### src/rtl/id_hazard_ctrl.sv
// ID-stage hazard/forwarding controller: two-source operand forwarding, load-use
// and branch-in-ID stall detection, debug halt/drain FSM and saturating perf counters.
module id_hazard_ctrl #(
  parameter int NB_ADDR      = 5,
  parameter int NB_CNT       = 16,
  parameter int DRAIN_CYCLES = 4
) (
  input  logic               i_clk,
  input  logic               i_rst_n,
  input  logic [NB_ADDR-1:0] i_rs_id,
  input  logic [NB_ADDR-1:0] i_rt_id,
  input  logic               i_uses_rt_id,
  input  logic               i_branch_id,
  input  logic               i_branch_taken_id,
  input  logic [NB_ADDR-1:0] i_rd_ex,
  input  logic               i_regWrite_ex,
  input  logic               i_memRead_ex,
  input  logic [NB_ADDR-1:0] i_rd_ex_m,
  input  logic               i_regWrite_ex_m,
  input  logic               i_memRead_ex_m,
  input  logic [NB_ADDR-1:0] i_rd_m_wb,
  input  logic               i_regWrite_m_wb,
  input  logic               i_halt,
  input  logic               i_cnt_clr,
  output logic [1:0]         o_forwardA_ID,
  output logic [1:0]         o_forwardB_ID,
  output logic               o_stall,
  output logic               o_bubble_ex,
  output logic               o_flush_if,
  output logic               o_halted,
  output logic [NB_CNT-1:0]  o_stall_cnt,
  output logic [NB_CNT-1:0]  o_flush_cnt,
  output logic [1:0]         o_dbg_state
);

  localparam int NB_DRN = (DRAIN_CYCLES > 2) ? $clog2(DRAIN_CYCLES) : 1;

  typedef enum logic [1:0] {
    RUN    = 2'd0,
    DRAIN  = 2'd1,
    HALTED = 2'd2
  } state_t;

  state_t              state;
  logic [NB_DRN-1:0]   drain_cnt;
  logic                hazard;
  logic                match_ex;
  logic                match_ex_m;

  // EX/MEM holds the younger result, so it wins over MEM/WB; r0 never forwards.
  function automatic logic [1:0] fwd_sel(input logic [NB_ADDR-1:0] src);
    if (i_regWrite_ex_m && (i_rd_ex_m != '0) && (i_rd_ex_m == src))
      return 2'b01;
    else if (i_regWrite_m_wb && (i_rd_m_wb != '0) && (i_rd_m_wb == src))
      return 2'b10;
    else
      return 2'b00;
  endfunction

  function automatic logic src_match(input logic [NB_ADDR-1:0] rd);
    return (rd != '0) && ((rd == i_rs_id) || (i_uses_rt_id && (rd == i_rt_id)));
  endfunction

  always_comb begin
    o_forwardA_ID = fwd_sel(i_rs_id);
    o_forwardB_ID = fwd_sel(i_rt_id);
  end

  always_comb begin
    match_ex   = src_match(i_rd_ex);
    match_ex_m = src_match(i_rd_ex_m);
    hazard     = (i_memRead_ex && i_regWrite_ex && match_ex)
               | (i_branch_id  && i_regWrite_ex && match_ex)
               | (i_branch_id  && i_memRead_ex_m && match_ex_m);
  end

  always_comb begin
    o_stall     = 1'b1;
    o_bubble_ex = 1'b1;
    o_flush_if  = 1'b0;
    o_halted    = 1'b0;
    case (state)
      RUN: begin
        o_stall     = hazard;
        o_bubble_ex = hazard;
        o_flush_if  = i_branch_taken_id && !hazard;
      end
      HALTED:  o_halted = 1'b1;
      default: ;
    endcase
  end

  assign o_dbg_state = state;

  // Once draining starts it always runs to completion, even if the request drops.
  always_ff @(posedge i_clk or negedge i_rst_n) begin
    if (!i_rst_n) begin
      state     <= RUN;
      drain_cnt <= '0;
    end else begin
      case (state)
        RUN: if (i_halt) begin
          state     <= DRAIN;
          drain_cnt <= NB_DRN'(DRAIN_CYCLES - 1);
        end
        DRAIN: begin
          if (drain_cnt == '0) state <= HALTED;
          else                 drain_cnt <= drain_cnt - 1'b1;
        end
        HALTED: if (!i_halt) state <= RUN;
        default: state <= RUN;
      endcase
    end
  end

  always_ff @(posedge i_clk or negedge i_rst_n) begin
    if (!i_rst_n) begin
      o_stall_cnt <= '0;
      o_flush_cnt <= '0;
    end else if (i_cnt_clr) begin
      o_stall_cnt <= '0;
      o_flush_cnt <= '0;
    end else begin
      if ((state == RUN) && hazard && (o_stall_cnt != '1))
        o_stall_cnt <= o_stall_cnt + 1'b1;
      if (o_flush_if && (o_flush_cnt != '1))
        o_flush_cnt <= o_flush_cnt + 1'b1;
    end
  end

endmodule

### config.mk
export PLATFORM = asap7
export DESIGN_NAME = id_hazard_ctrl
export DESIGN_NICKNAME = d
export VERILOG_FILES = /design/src/rtl/id_hazard_ctrl.sv
export SDC_FILE = /design/constraint.sdc
export NUM_CORES = 1
export LEC_CHECK = 0
export ABC_AREA = 1
export BUFFER_PORTS_ARGS = -buffer_cell BUFx2_ASAP7_75t_R
export CELL_PAD_IN_SITES_DETAIL_PLACEMENT = 1
export CELL_PAD_IN_SITES_GLOBAL_PLACEMENT = 1
export CORE_UTILIZATION = 41
export CORNER = BC
export CTS_CLUSTER_DIAMETER = 5
export DETAILED_ROUTE_END_ITERATION = 16
export GPL_TIMING_DRIVEN = 0
export HOLD_SLACK_MARGIN = 2.0
export PLACE_DENSITY = 0.85
export SYNTH_ARGS = -nofsm -noshare
export SYNTH_HDL_FRONTEND = slang
export SYNTH_SLANG_ARGS = --single-unit
### constraint.sdc
# times in ps, capacitances in fF
create_clock -name i_clk -period 275 [get_ports i_clk]
set_input_delay 13.75 -clock i_clk [delete_from_list [all_inputs] [get_ports i_clk]]
set_output_delay 13.75 -clock i_clk [all_outputs]
set_load 2 [all_outputs]
==> results by group, run 1 <==
Outcome
  • Status: finished, final reports clean

GRT
  • First-pass GRT wire length: about 1.7 mm
  • Global router's overall resource usage: 7.748%
  • Largest net degree at the start of global routing: 37
  • Gr ovfl total: 0
  • Number of global-route vias before repair: 3569

Finish
  • Synth-to-Final Area Change: 22.03%
  • Most frequent cells in the layout: BUFx2, NAND2x1, INVx1, NOR2x1
  • Ant. Diodes: 0
  • Seq. cell area: 13.65 um^2
  • # nets final: ~530
  • Leading cell type in the layout, fill and taps excluded: BUFx2
  • Share of cells above drive strength 1: 33.87%
  • Area of the multi-input gates: 31.45 um^2
  • Fillcell total: 854
  • Final Util: 51.60%

Synthesis
  • Mapped cell area: 47.85 um^2
  • Largest family of logic cells by synthesized area: simple AND/OR/NAND/NOR gates
  • Flops & latches, synth: 36
  • Synthesized instance count: between 300 and 400
  • Simple-gate share of the synthesized area: roughly two fifths
  • Post-synthesis compound-gate area fraction: 12.13%
  • Xor/xnor cell area share of the yosys netlist: 14.75%
  • Ys Warns: 1
  • Yosys top cell area share: roughly 29%
  • Synth top area cells: DFFASRHQNx1, NAND2x1, NOR2x1
  • Adder-cell share of the synthesized area: 0%
  • Distinct cells, synth: 29
  • Syn Area/Cell: between 0.1 and 0.15 um^2
  • Cell taking the most area after synthesis: DFFASRHQNx1
  • Sequential share of the synthesized area: about 29%

Place
  • Final HPWL DP: 858.9 um
  • Setup WS pre-CTS: 14.88 ps
  • I/O Buffers: 77
  • GP Congestion: 0.5637

STA
  • Max Clk Rate: 3786 MHz
  • Setup total negative slack: 0 ps
  • Final Hold Fails: 0
  • Final setup violation count: 0
  • Max Slew Vio Count: 0
  • Worst-Margin Slew: 126.0 ps
  • Hold Slack: 2.667 ps
  • RSZ-0062 raised after global routing: no
  • Relative slew slack: 60.62%
  • Fin crit share: 96.04%
  • Fin worst setup slack: 10.90 ps
  • Skew final: 2.946 ps
  • Min Tclk post-route: 264.1 ps

Worst setup path
  • Critical path class: flop to flop
  • R2R Path Start: o_flush_cnt[2]
  • Crit path DAT: 292 ps
  • CP Launch Type: flop
  • Setup crit start: o_flush_cnt[2]
  • Worst setup EP type: flop
  • Critical path data required time: 303 ps
  • CP Max Fanout: 9

Floorplan
  • Rows: 39
  • Initial Utilization: 42.29%
  • Core box area: 113.2 um^2
  • Die height: 12.80 um
  • Top Ports: slightly below 80
  • Die X: 12.80 um
  • Die area: 163.9 um^2

Clock tree
  • CTS Buf Count: 5
  • Post-cts sizing count: 0
  • CTS tree: built
  • Max clock buf depth: 2
  • Clock-pin slew of the registers on the worst-case setup and hold paths: 17 ps
  • Clock root buffer: BUFx4
  • # H-tree levels: 2
  • Skew-Pair Late Insertion Delay: 42 ps
  • Clock sinks: 36

Run
  • MaxCap Viol Count: 0

Power
  • Worst IR Drop VDD: 3620 uV
  • Pwr per Cell Area: 10020 mW/mm^2
  • Pleak: 31.99 nW
  • Total power: a little under 0.0006 W

Route
  • Via density: slightly above 6
  • First DRT Iteration DRCs: between 40 and 50
  • TritonRoute pass-1 iters: 2
  • DR WL/cell: roughly 1.8 um
  • Via count: roughly 3500
  • DR DRC count: 0
  • Total wire length: 1.014 mm
  • Antenna-violating nets left: 0

Min path
  • Tightest Hold Check Type: primary input to asynchronous set/reset pin
-- synthesized netlist by cell type (all sizes together) --
cell / count
AND3: 11
NOR3: 8
OA211: 1
NOR2: 49
OR5: 1
BUF: 6
OA21: 4
DFFASRHQN: 36
AND2: 6
OR4: 3
OAI21: 17
AO21: 8
OR2: 2
TIEHI: 1
XNOR2: 20
NAND3: 11
AOI21: 20
OA22: 1
NAND2: 90
AO32: 1
AND4: 1
XOR2: 24
INV: 51
-- critical path, stage by stage (launching register included) --
cell and delay (ps):
DFFASRHQNx1 51, NOR2x1 23, NAND3x2 21, NOR3x1 24
NAND3x2 25, NOR3x2 28, OAI21x1 46, NAND2x1 14
NAND2x1 14
-- layout make-up --
type	count	share of cell area, %
Multi-Input combinational cell	278	53.86
Sequential cell	36	23.37
Timing Repair Buffer	81	10.11
Inverter	51	3.895
Tap cell	78	3.895
Tie cell	36	2.697
Clock buffer	8	1.423
Buffer	6	0.7491
-- logic make-up (layout without fill, tap and decap cells) --
logic type / after synthesis / in the layout
buffers and inverters: 57 / 146
and+or+nand+nor: 182 / 182
other: 1 / 36
DFF: 36 / 36
AOI/OAI and AO/OA: 52 / 52
xor gates and xnor gates: 44 / 44
-- registers in the layout (all words and copies together), names as in the netlist --
register	cells
o_flush_cnt	16
drain_cnt	2
o_stall_cnt	16
o_dbg_state	2
-- routing by layer --
metal	GRT usage (%)	vias to the layer above	wire length, um
M1	-	1358	-
M2	16.79	1907	388
M3	16.41	164	514
M4	2.623	35	82
M5	1.731	0	27
M6	0	0	0
M7	0	-	0
-- timing repair --
item	4_1_cts	5_1_grt
hold buffers	4	0
hold endpoints to repair	40	0
setup buffers	0	0
-- path summary, 6_finish.rpt --
check / to / slack (ps) / depth (start not counted)
setup / recovery: o_flush_cnt[4] / 11 / 8
setup reg to reg: o_flush_cnt[4] / 11 / 8
hold reg to reg: o_flush_cnt[14] / 44 / 1
max in group asynchronous: drain_cnt[1] / 245 / 2
min in group i_clk: o_dbg_state[1] / 8 / 4
hold / removal: o_flush_cnt[5] / 3 / 2
-- report_power, final --
part | internal, W | switching, W
Combinational | 0.000118 | 0.000156
Sequential | 0.000150 | 0.0000256
Clock | 0.0000691 | 0.0000666
-- per-stage QoR --
step / cell area, um^2 / std cells
after floorplan: 49.38 / 407
after global placement: 57.27 / 562
after detailed placement: 57.27 / 562
after CTS: 58.39 / 574
after global routing: 58.39 / 574
final: 58.39 / 574
(Power assumes the default switching activity.)
==> run 2, diff against run 1 <==
- ABC_AREA: 1 -> default
- PLACE_DENSITY: 0.85 -> 0.87
==> run 2 against run 1 <==
Non-clock buffer count increased by 11. Routed wire length shrank 8.1%. Clock power grew 11%. Critical path depth did not move. Die area decreased by 16%. Final cell count shrank 14%. Count of clock-buffer cells in the layout decreased by 1. Critical path type unchanged.
==> results by group, run 2 <==
Outcome
  • Status: finished, final reports clean

Finish
  • Synth-to-Final Area Change: 28.53%
  • Area of the multi-input gates: 22.15 um^2 (-30%)
  • Seq. cell area: 13.65 um^2 (unchanged)
  • Final Util: 54.57% (+3.0 points)
  • # nets final: 462 (-13%)
  • Leading cell type in the layout, fill and taps excluded: BUFx2
  • Fillcell total: 705 (-17%)
  • Biggest regs: o_flush_cnt x16, o_stall_cnt x16
  • Most frequent cells in the layout: BUFx2, INVx1, DFFASRHQNx1, TIEHIx1, AO21x1
  • Share of cells above drive strength 1: 39.91% (+6.0 points)
  • Ant. Diodes: 0 (unchanged)

Synthesis
  • Cell taking the most area after synthesis: DFFASRHQNx1
  • Most common cell in the synthesized netlist: INVx1
  • Flops & latches, synth: 36 (unchanged)
  • Mapped cell area: 38.78 um^2 (-19%)
  • Syn Area/Cell: 0.1315 um^2 (+2.2%)
  • Post-synthesis async set-or-reset flop share: 100.0% (unchanged)
  • Distinct cells, synth: 33 (+14%)
  • Top cells by count, synth: INVx1, DFFASRHQNx1, AO21x1, AND3x1, XNOR2x2
  • Synthesized instance count: 295 (-21%)
  • Ys Warns: 1 (unchanged)
  • Sequential share of the synthesized area: 35.19% (+6.7 points)
  • Most used DFF post-synth: DFFASRHQNx1
  • Yosys top cell area share: 35.19% (+6.7 points)
  • Synth top area cells: DFFASRHQNx1, XNOR2x2, AO21x1

Floorplan
  • Die height: 11.73 um (-8.4%)
  • Die X: 11.73 um (-8.4%)
  • Rows: 35 (-10%)
  • Top Ports: 79 (unchanged)
  • Core box area: 91.34 um^2 (-19%)
  • Die area: 137.5 um^2 (-16%)
  • Initial Utilization: 42.46% (+0.17 points)

Route
  • DR DRC count: 0 (unchanged)
  • Antenna-violating nets left: 0 (unchanged)
  • Via count: 3236 (-6.6%)
  • First DRT Iteration DRCs: 75 (+83%)
  • TritonRoute pass-1 iters: 4 (+2)
  • Via density: 6.524 (+8.1%)
  • M3 wire len: 462 um (-10%)
  • M4 WL: 100 um (+22%)
  • Wl on M2: 343 um (-12%)
  • Total wire length: 932 um (-8.1%)
  • DR WL/cell: 1.879 um (+6.4%)

Worst setup path
  • Max stage delay on crit path: 49 ps (-2 ps)
  • CP Max Fanout: 19 (+10)
  • Critical path class: flop to flop
  • Worst setup EP type: flop
  • Crit path DAT: 296 ps (+3 ps)
  • Critical path data required time: 303 ps (about the same)
  • CP Launch Type: flop
  • CP most frequent cell: OR4x1
  • CP cell instances: OR3x1, OR2x2, OR4x1, OR4x1, AND4x1, BUFx3, NAND3x1, OA211x2
  • CP max-delay cell: DFFASRHQNx1

Power
  • Worst IR Drop VDD: 3312 uV (-8.5%)
  • Pleak: 27.69 nW (-13%)
  • Pwr per Cell Area: 10780 mW/mm^2 (+7.6%)
  • Total power: 0.0005374 W (-8.1%)

Place
  • Final HPWL DP: 750.6 um (-13%)
  • I/O Buffers: 78 (+1.3%)
  • GP Congestion: 0.5514 (-2.2%)

STA
  • RSZ-0062 raised after global routing: no
  • Final setup violation count: 0 (unchanged)
  • Worst-Margin Slew: 121.1 ps (-4.907 ps)
  • Final Hold Fails: 0 (unchanged)
  • Hold Slack: 10.06 ps (+7.394 ps)
  • Relative slew slack: 62.15% (+1.5 points)
  • Max Slew Vio Count: 0 (unchanged)
  • Fin crit share: 97.34% (+1.3 points)
  • Min Tclk post-route: 267.7 ps (+3.580 ps)
  • Max Clk Rate: 3736 MHz (-1.3%)
  • Skew final: 3.657 ps (+0.7118 ps)

GRT
  • Global router's overall resource usage: 8.301% (+0.55 points)
  • First-pass GRT wire length: 1.499 mm (-9.9%)
  • Gr ovfl total: 0 (unchanged)
  • Number of global-route vias before repair: 3207 (-10%)
  • Largest net degree at the start of global routing: 37 (unchanged)

Clock tree
  • Skew-Pair Late Insertion Delay: 39 ps (-2 ps)
  • CTS tree: built
  • CTS Buf Count: 5 (unchanged)
  • Max clock buf depth: 2 (unchanged)
  • Clock sinks: 36 (unchanged)
  • Clock root buffer: BUFx2
  • # H-tree levels: 2 (unchanged)
  • Clock-pin slew of the registers on the worst-case setup and hold paths: 28 ps (+11 ps)

Min path
  • Tightest Hold Check Type: primary input to flop

Run
  • MaxCap Viol Count: 0 (unchanged)
-- run 2: final timing paths --
kind,startpoint,end,slack [ps],cells after the start
max,o_flush_cnt[8],o_flush_cnt[14],7,8
min,i_halt,drain_cnt[1],10,4
max reg2reg,o_flush_cnt[8],o_flush_cnt[14],7,8
min reg2reg,o_stall_cnt[12],o_stall_cnt[12],45,1
max in group asynchronous,i_rst_n,o_stall_cnt[14],235,3
min in group asynchronous,i_rst_n,o_flush_cnt[2],10,3
-- run 2: timing repair --
item | CTS | global route
cloned | 0 | 0
setup buffers | 6 | 0
resized for setup | 0 | 2
setup endpoints to repair | 20 | 8
endpoints found under the hold margin | 44 | 1
hold buffers | 4 | 1
pin swaps | 3 | 0
-- run 2: metal layers --
metal	GRT usage (%)	vias to the layer above	share of wire (%)
M1	-	1250	-
M5	1.887	0	2.8
M3	17.57	183	50
M6	0	0	0
M7	0	-	0
M2	17.22	1771	37
M4	3.674	32	11
-- run 2: critical path: cells and delay by family, from the launching register on --
family / cells / cell delay (ps)
buffers and inverters: 1 / 25
AND/OR/NAND/NOR: 6 / 150
AO/OA/AOI/OAI: 1 / 23
flip-flops: 1 / 49
-- run 2: cells by family (layout without fill, tap and decap cells) --
kind of cell    Yosys count  count (layout)  synth area share, %
compound gates           64              64                17.82
other cells               1              36               0.1128
simple gates            108             108                27.56
xor+xnor                 28              28                11.58
flops                    36              36                35.19
buf+inv                  58             154                7.744
-- run 2: power breakdown --
group	switching (W)	total, W	internal [W]
combinational	0.000116	0.000232	0.000116
clock	0.0000740	0.000151	0.0000770
sequential	0.0000156	0.000155	0.000139
-- run 2: through the flow --
stage / TNS (ps) / area, um^2 / setup slack [ps] / instances
3_3_place_gp: -88.12 / 48.04 / -11.13 / 478
3_5_place_dp: -116.6 / 48.04 / -13.82 / 478
6_report: 0 / 49.85 / 7.315 / 496
4_1_cts: 0 / 49.70 / 2.614 / 495
5_1_grt: 0 / 49.85 / 0.1179 / 496
2_1_floorplan: 0 / 40.31 / 5.342 / 330
-- run 2: area by class of cell --
type / count / area share (%)
buffer: 9 / 1.667
clock buffer: 7 / 1.667
clock inverter: 1 / 0.2047
inverter: 48 / 4.212
multi-input combinational: 200 / 44.43
sequential: 36 / 27.38
tap: 70 / 4.095
tie: 36 / 3.159
timing repair buffer: 89 / 13.19
==> run 3, diff against run 2 <==
- CTS_BUF_LIST: default -> BUFx8_ASAP7_75t_R
- clock period: 275 -> 285 ps (I/O delays scaled with it)
==> run 3 against run 2 <==
Worst hold slack worse by 7.3 ps. Die area is the same. Clock power grew 5%. Final area down 0.26%. Clock skew decreased by 1.2 ps. Routed wire length is 1.1% lower. Sequential power down 3%. Critical endpoint is now o_stall_cnt[8]. Highest routed layer unchanged.
==> results by group, run 3 (synthesis results as in run 2) <==
Finish
  • Area of the multi-input gates: 22.09 um^2 (-0.26%)
  • Share of cells above drive strength 1: 39.24% (-0.66 points)
  • # nets final: 459 (-0.65%)
  • Leading cell type in the layout, fill and taps excluded: BUFx2
  • Biggest regs: o_flush_cnt x16, o_stall_cnt x16
  • Seq. cell area: 13.65 um^2 (unchanged)
  • Synth-to-Final Area Change: 28.19%
  • Fillcell total: 701 (-0.57%)
  • Post-Layout Cell Count: 493 (-0.60%)
  • Final Util: 54.43% (-0.14 points)
  • Most frequent cells in the layout: BUFx2, INVx1, DFFASRHQNx1, TIEHIx1, AO21x1
  • Ant. Diodes: 0 (unchanged)

Route
  • Via count: 3246 (+0.31%)
  • TritonRoute pass-1 iters: 4 (unchanged)
  • DR DRC count: 0 (unchanged)
  • M3 wire len: 462 um (unchanged)
  • Total wire length: 922 um (-1.1%)
  • Wl on M2: 328 um (-4.4%)
  • Via density: 6.584 (+0.92%)
  • Antenna-violating nets left: 0 (unchanged)
  • M4 WL: 101 um (+1.0%)
  • First DRT Iteration DRCs: 48 (-36%)
  • DR WL/cell: 1.870 um (-0.47%)

Worst setup path
  • CP Launch Type: flop
  • CP most frequent cell: BUFx6f
  • Worst setup EP type: flop
  • CP cell instances: BUFx6f, OR5x1, OR5x2, OR2x2, NOR3x2, AOI211x1, BUFx6f, NAND2x1, AND3x2
  • Delay-heaviest family, CP: simple AND/OR/NAND/NOR gates
  • Critical path class: flop to flop
  • Bufs and invs on worst path: 2 (+1)
  • Critical path data required time: 308 ps (+5 ps)
  • Crit path DAT: 302 ps (+6 ps)
  • CP Max Fanout: 10 (-9)
  • Max stage delay on crit path: 44 ps (-5 ps)
  • CP max-delay cell: OR5x2

Clock tree
  • Skew-Pair Late Insertion Delay: 37 ps (-2 ps)
  • Clock root buffer: BUFx8
  • # H-tree levels: 2 (unchanged)
  • CTS tree: built
  • CTS Buf Count: 5 (unchanged)
  • Max clock buf depth: 2 (unchanged)
  • Clock sinks: 36 (unchanged)
  • Clock-pin slew of the registers on the worst-case setup and hold paths: 13 ps (-14 ps)

STA
  • Skew final: 2.443 ps (-1.215 ps)
  • Final setup violation count: 0 (unchanged)
  • Worst-Margin Slew: 119.1 ps (-2.028 ps)
  • Relative slew slack: 62.79% (+0.63 points)
  • Fin crit share: 97.86% (+0.52 points)
  • Max Slew Vio Count: 0 (unchanged)
  • Final Hold Fails: 0 (unchanged)
  • Max Clk Rate: 3585 MHz (-4.0%)
  • RSZ-0062 raised after global routing: no
  • Min Tclk post-route: 278.9 ps (+11.22 ps)

GRT
  • First-pass GRT wire length: 1.490 mm (-0.60%)
  • Largest net degree at the start of global routing: 37 (unchanged)
  • Global router's overall resource usage: 8.353% (+0.052 points)
  • Gr ovfl total: 0 (unchanged)
  • Number of global-route vias before repair: 3172 (-1.1%)

Place
  • Final HPWL DP: 750.6 um (unchanged)
  • Cells after DPL: 478 (unchanged)
  • I/O Buffers: 78 (unchanged)
  • GP Congestion: 0.5514 (unchanged)

Power
  • Worst IR Drop VDD: 2930 uV (-12%)
  • Pleak: 27.63 nW (-0.23%)
  • Pwr per Cell Area: 10640 mW/mm^2 (-1.3%)

Floorplan
  • Die X: 11.73 um (unchanged)
  • Initial Utilization: 42.46% (unchanged)
  • Core box area: 91.34 um^2 (unchanged)
  • Rows: 35 (unchanged)
  • Die area: 137.5 um^2 (unchanged)
  • Die height: 11.73 um (unchanged)
  • Top Ports: 79 (unchanged)

Run
  • MaxCap Viol Count: 0 (unchanged)

Min path
  • Tightest Hold Check Type: primary input to flop

Outcome
  • Status: finished, final reports clean
-- run 3: changes by cell type in the layout (fill, tap and decap cells not counted), sizes merged --
cell	delta
BUF	-5
INV	+2
-- run 3: worst paths after layout --
kind / startpoint / end / slack [ps] / cells past startpoint
worst max-delay path: o_stall_cnt[0] / o_stall_cnt[8] / 6 / 9
worst min-delay path: i_halt / o_dbg_state[1] / 3 / 3
worst max register to register: o_stall_cnt[0] / o_stall_cnt[8] / 6 / 9
worst min register to register: o_stall_cnt[12] / o_stall_cnt[12] / 45 / 1
max in group asynchronous: i_rst_n / o_stall_cnt[15] / 253 / 2
min in group asynchronous: i_rst_n / o_flush_cnt[2] / 8 / 2
-- run 3: power breakdown --
group          total (W)  internal, W  switching (W)
registers       0.000151     0.000135      0.0000153
logic           0.000220     0.000110       0.000110
clock network   0.000158    0.0000845      0.0000738
-- run 3: layout make-up --
type | count | share of cell area (%)
Tie cell | 36 | 3.167
Clock inverter | 3 | 0.4399
Tap cell | 70 | 4.106
Multi-Input combinational cell | 200 | 44.43
Inverter | 48 | 4.223
Timing Repair Buffer | 86 | 12.79
Sequential cell | 36 | 27.45
Buffer | 9 | 1.642
Clock buffer | 5 | 1.760
-- run 3: layer usage --
metal | part of all wire, % | GRT usage (%)
M3 | 50 | 17.57
M4 | 11 | 3.968
M2 | 36 | 16.97
M6 | 0 | 0
M5 | 3.1 | 2.161
M7 | 0 | 0
-- run 3: repair_timing --
| item | CTS | global route |
|---|---|---|
| hold endpoints to repair | 11 | 0 |
| endpoints found under the setup margin | 9 | 15 |
| setup buffers | 2 | 4 |
| hold buffers | 2 | 0 |
| gates resized for setup | 0 | 0 |
| pin swaps | 5 | 3 |
-- run 3: metrics by stage --
step | cell area (um^2) | setup TNS (ps) | setup WS (ps) | hold slack (ps) | power (W)
after global routing | 49.72 | 0 | 0.4298 | 3.641 | 0.0005501
after CTS | 49.46 | -0.2484 | -0.2484 | 3.467 | 0.0005349
final | 49.72 | 0 | 6.093 | 2.802 | 0.0005291
after detailed placement | 48.04 | -5.952 | -3.816 | 31.45 | 0.0003744
after global placement | 48.04 | -1.131 | -1.131 | 31.76 | 0.0003711
after floorplan | 40.31 | 0 | 15.34 | -2.654 | 0.0003154
-- run 3: worst register-to-register path, stage delays in order, from the launching register on --
cell and delay [ps]:
DFFASRHQNx1 43, BUFx6f 18, OR5x1 39, OR5x2 45, OR2x2 25, NOR3x2 18
AOI211x1 19, BUFx6f 23, NAND2x1 14, AND3x2 22
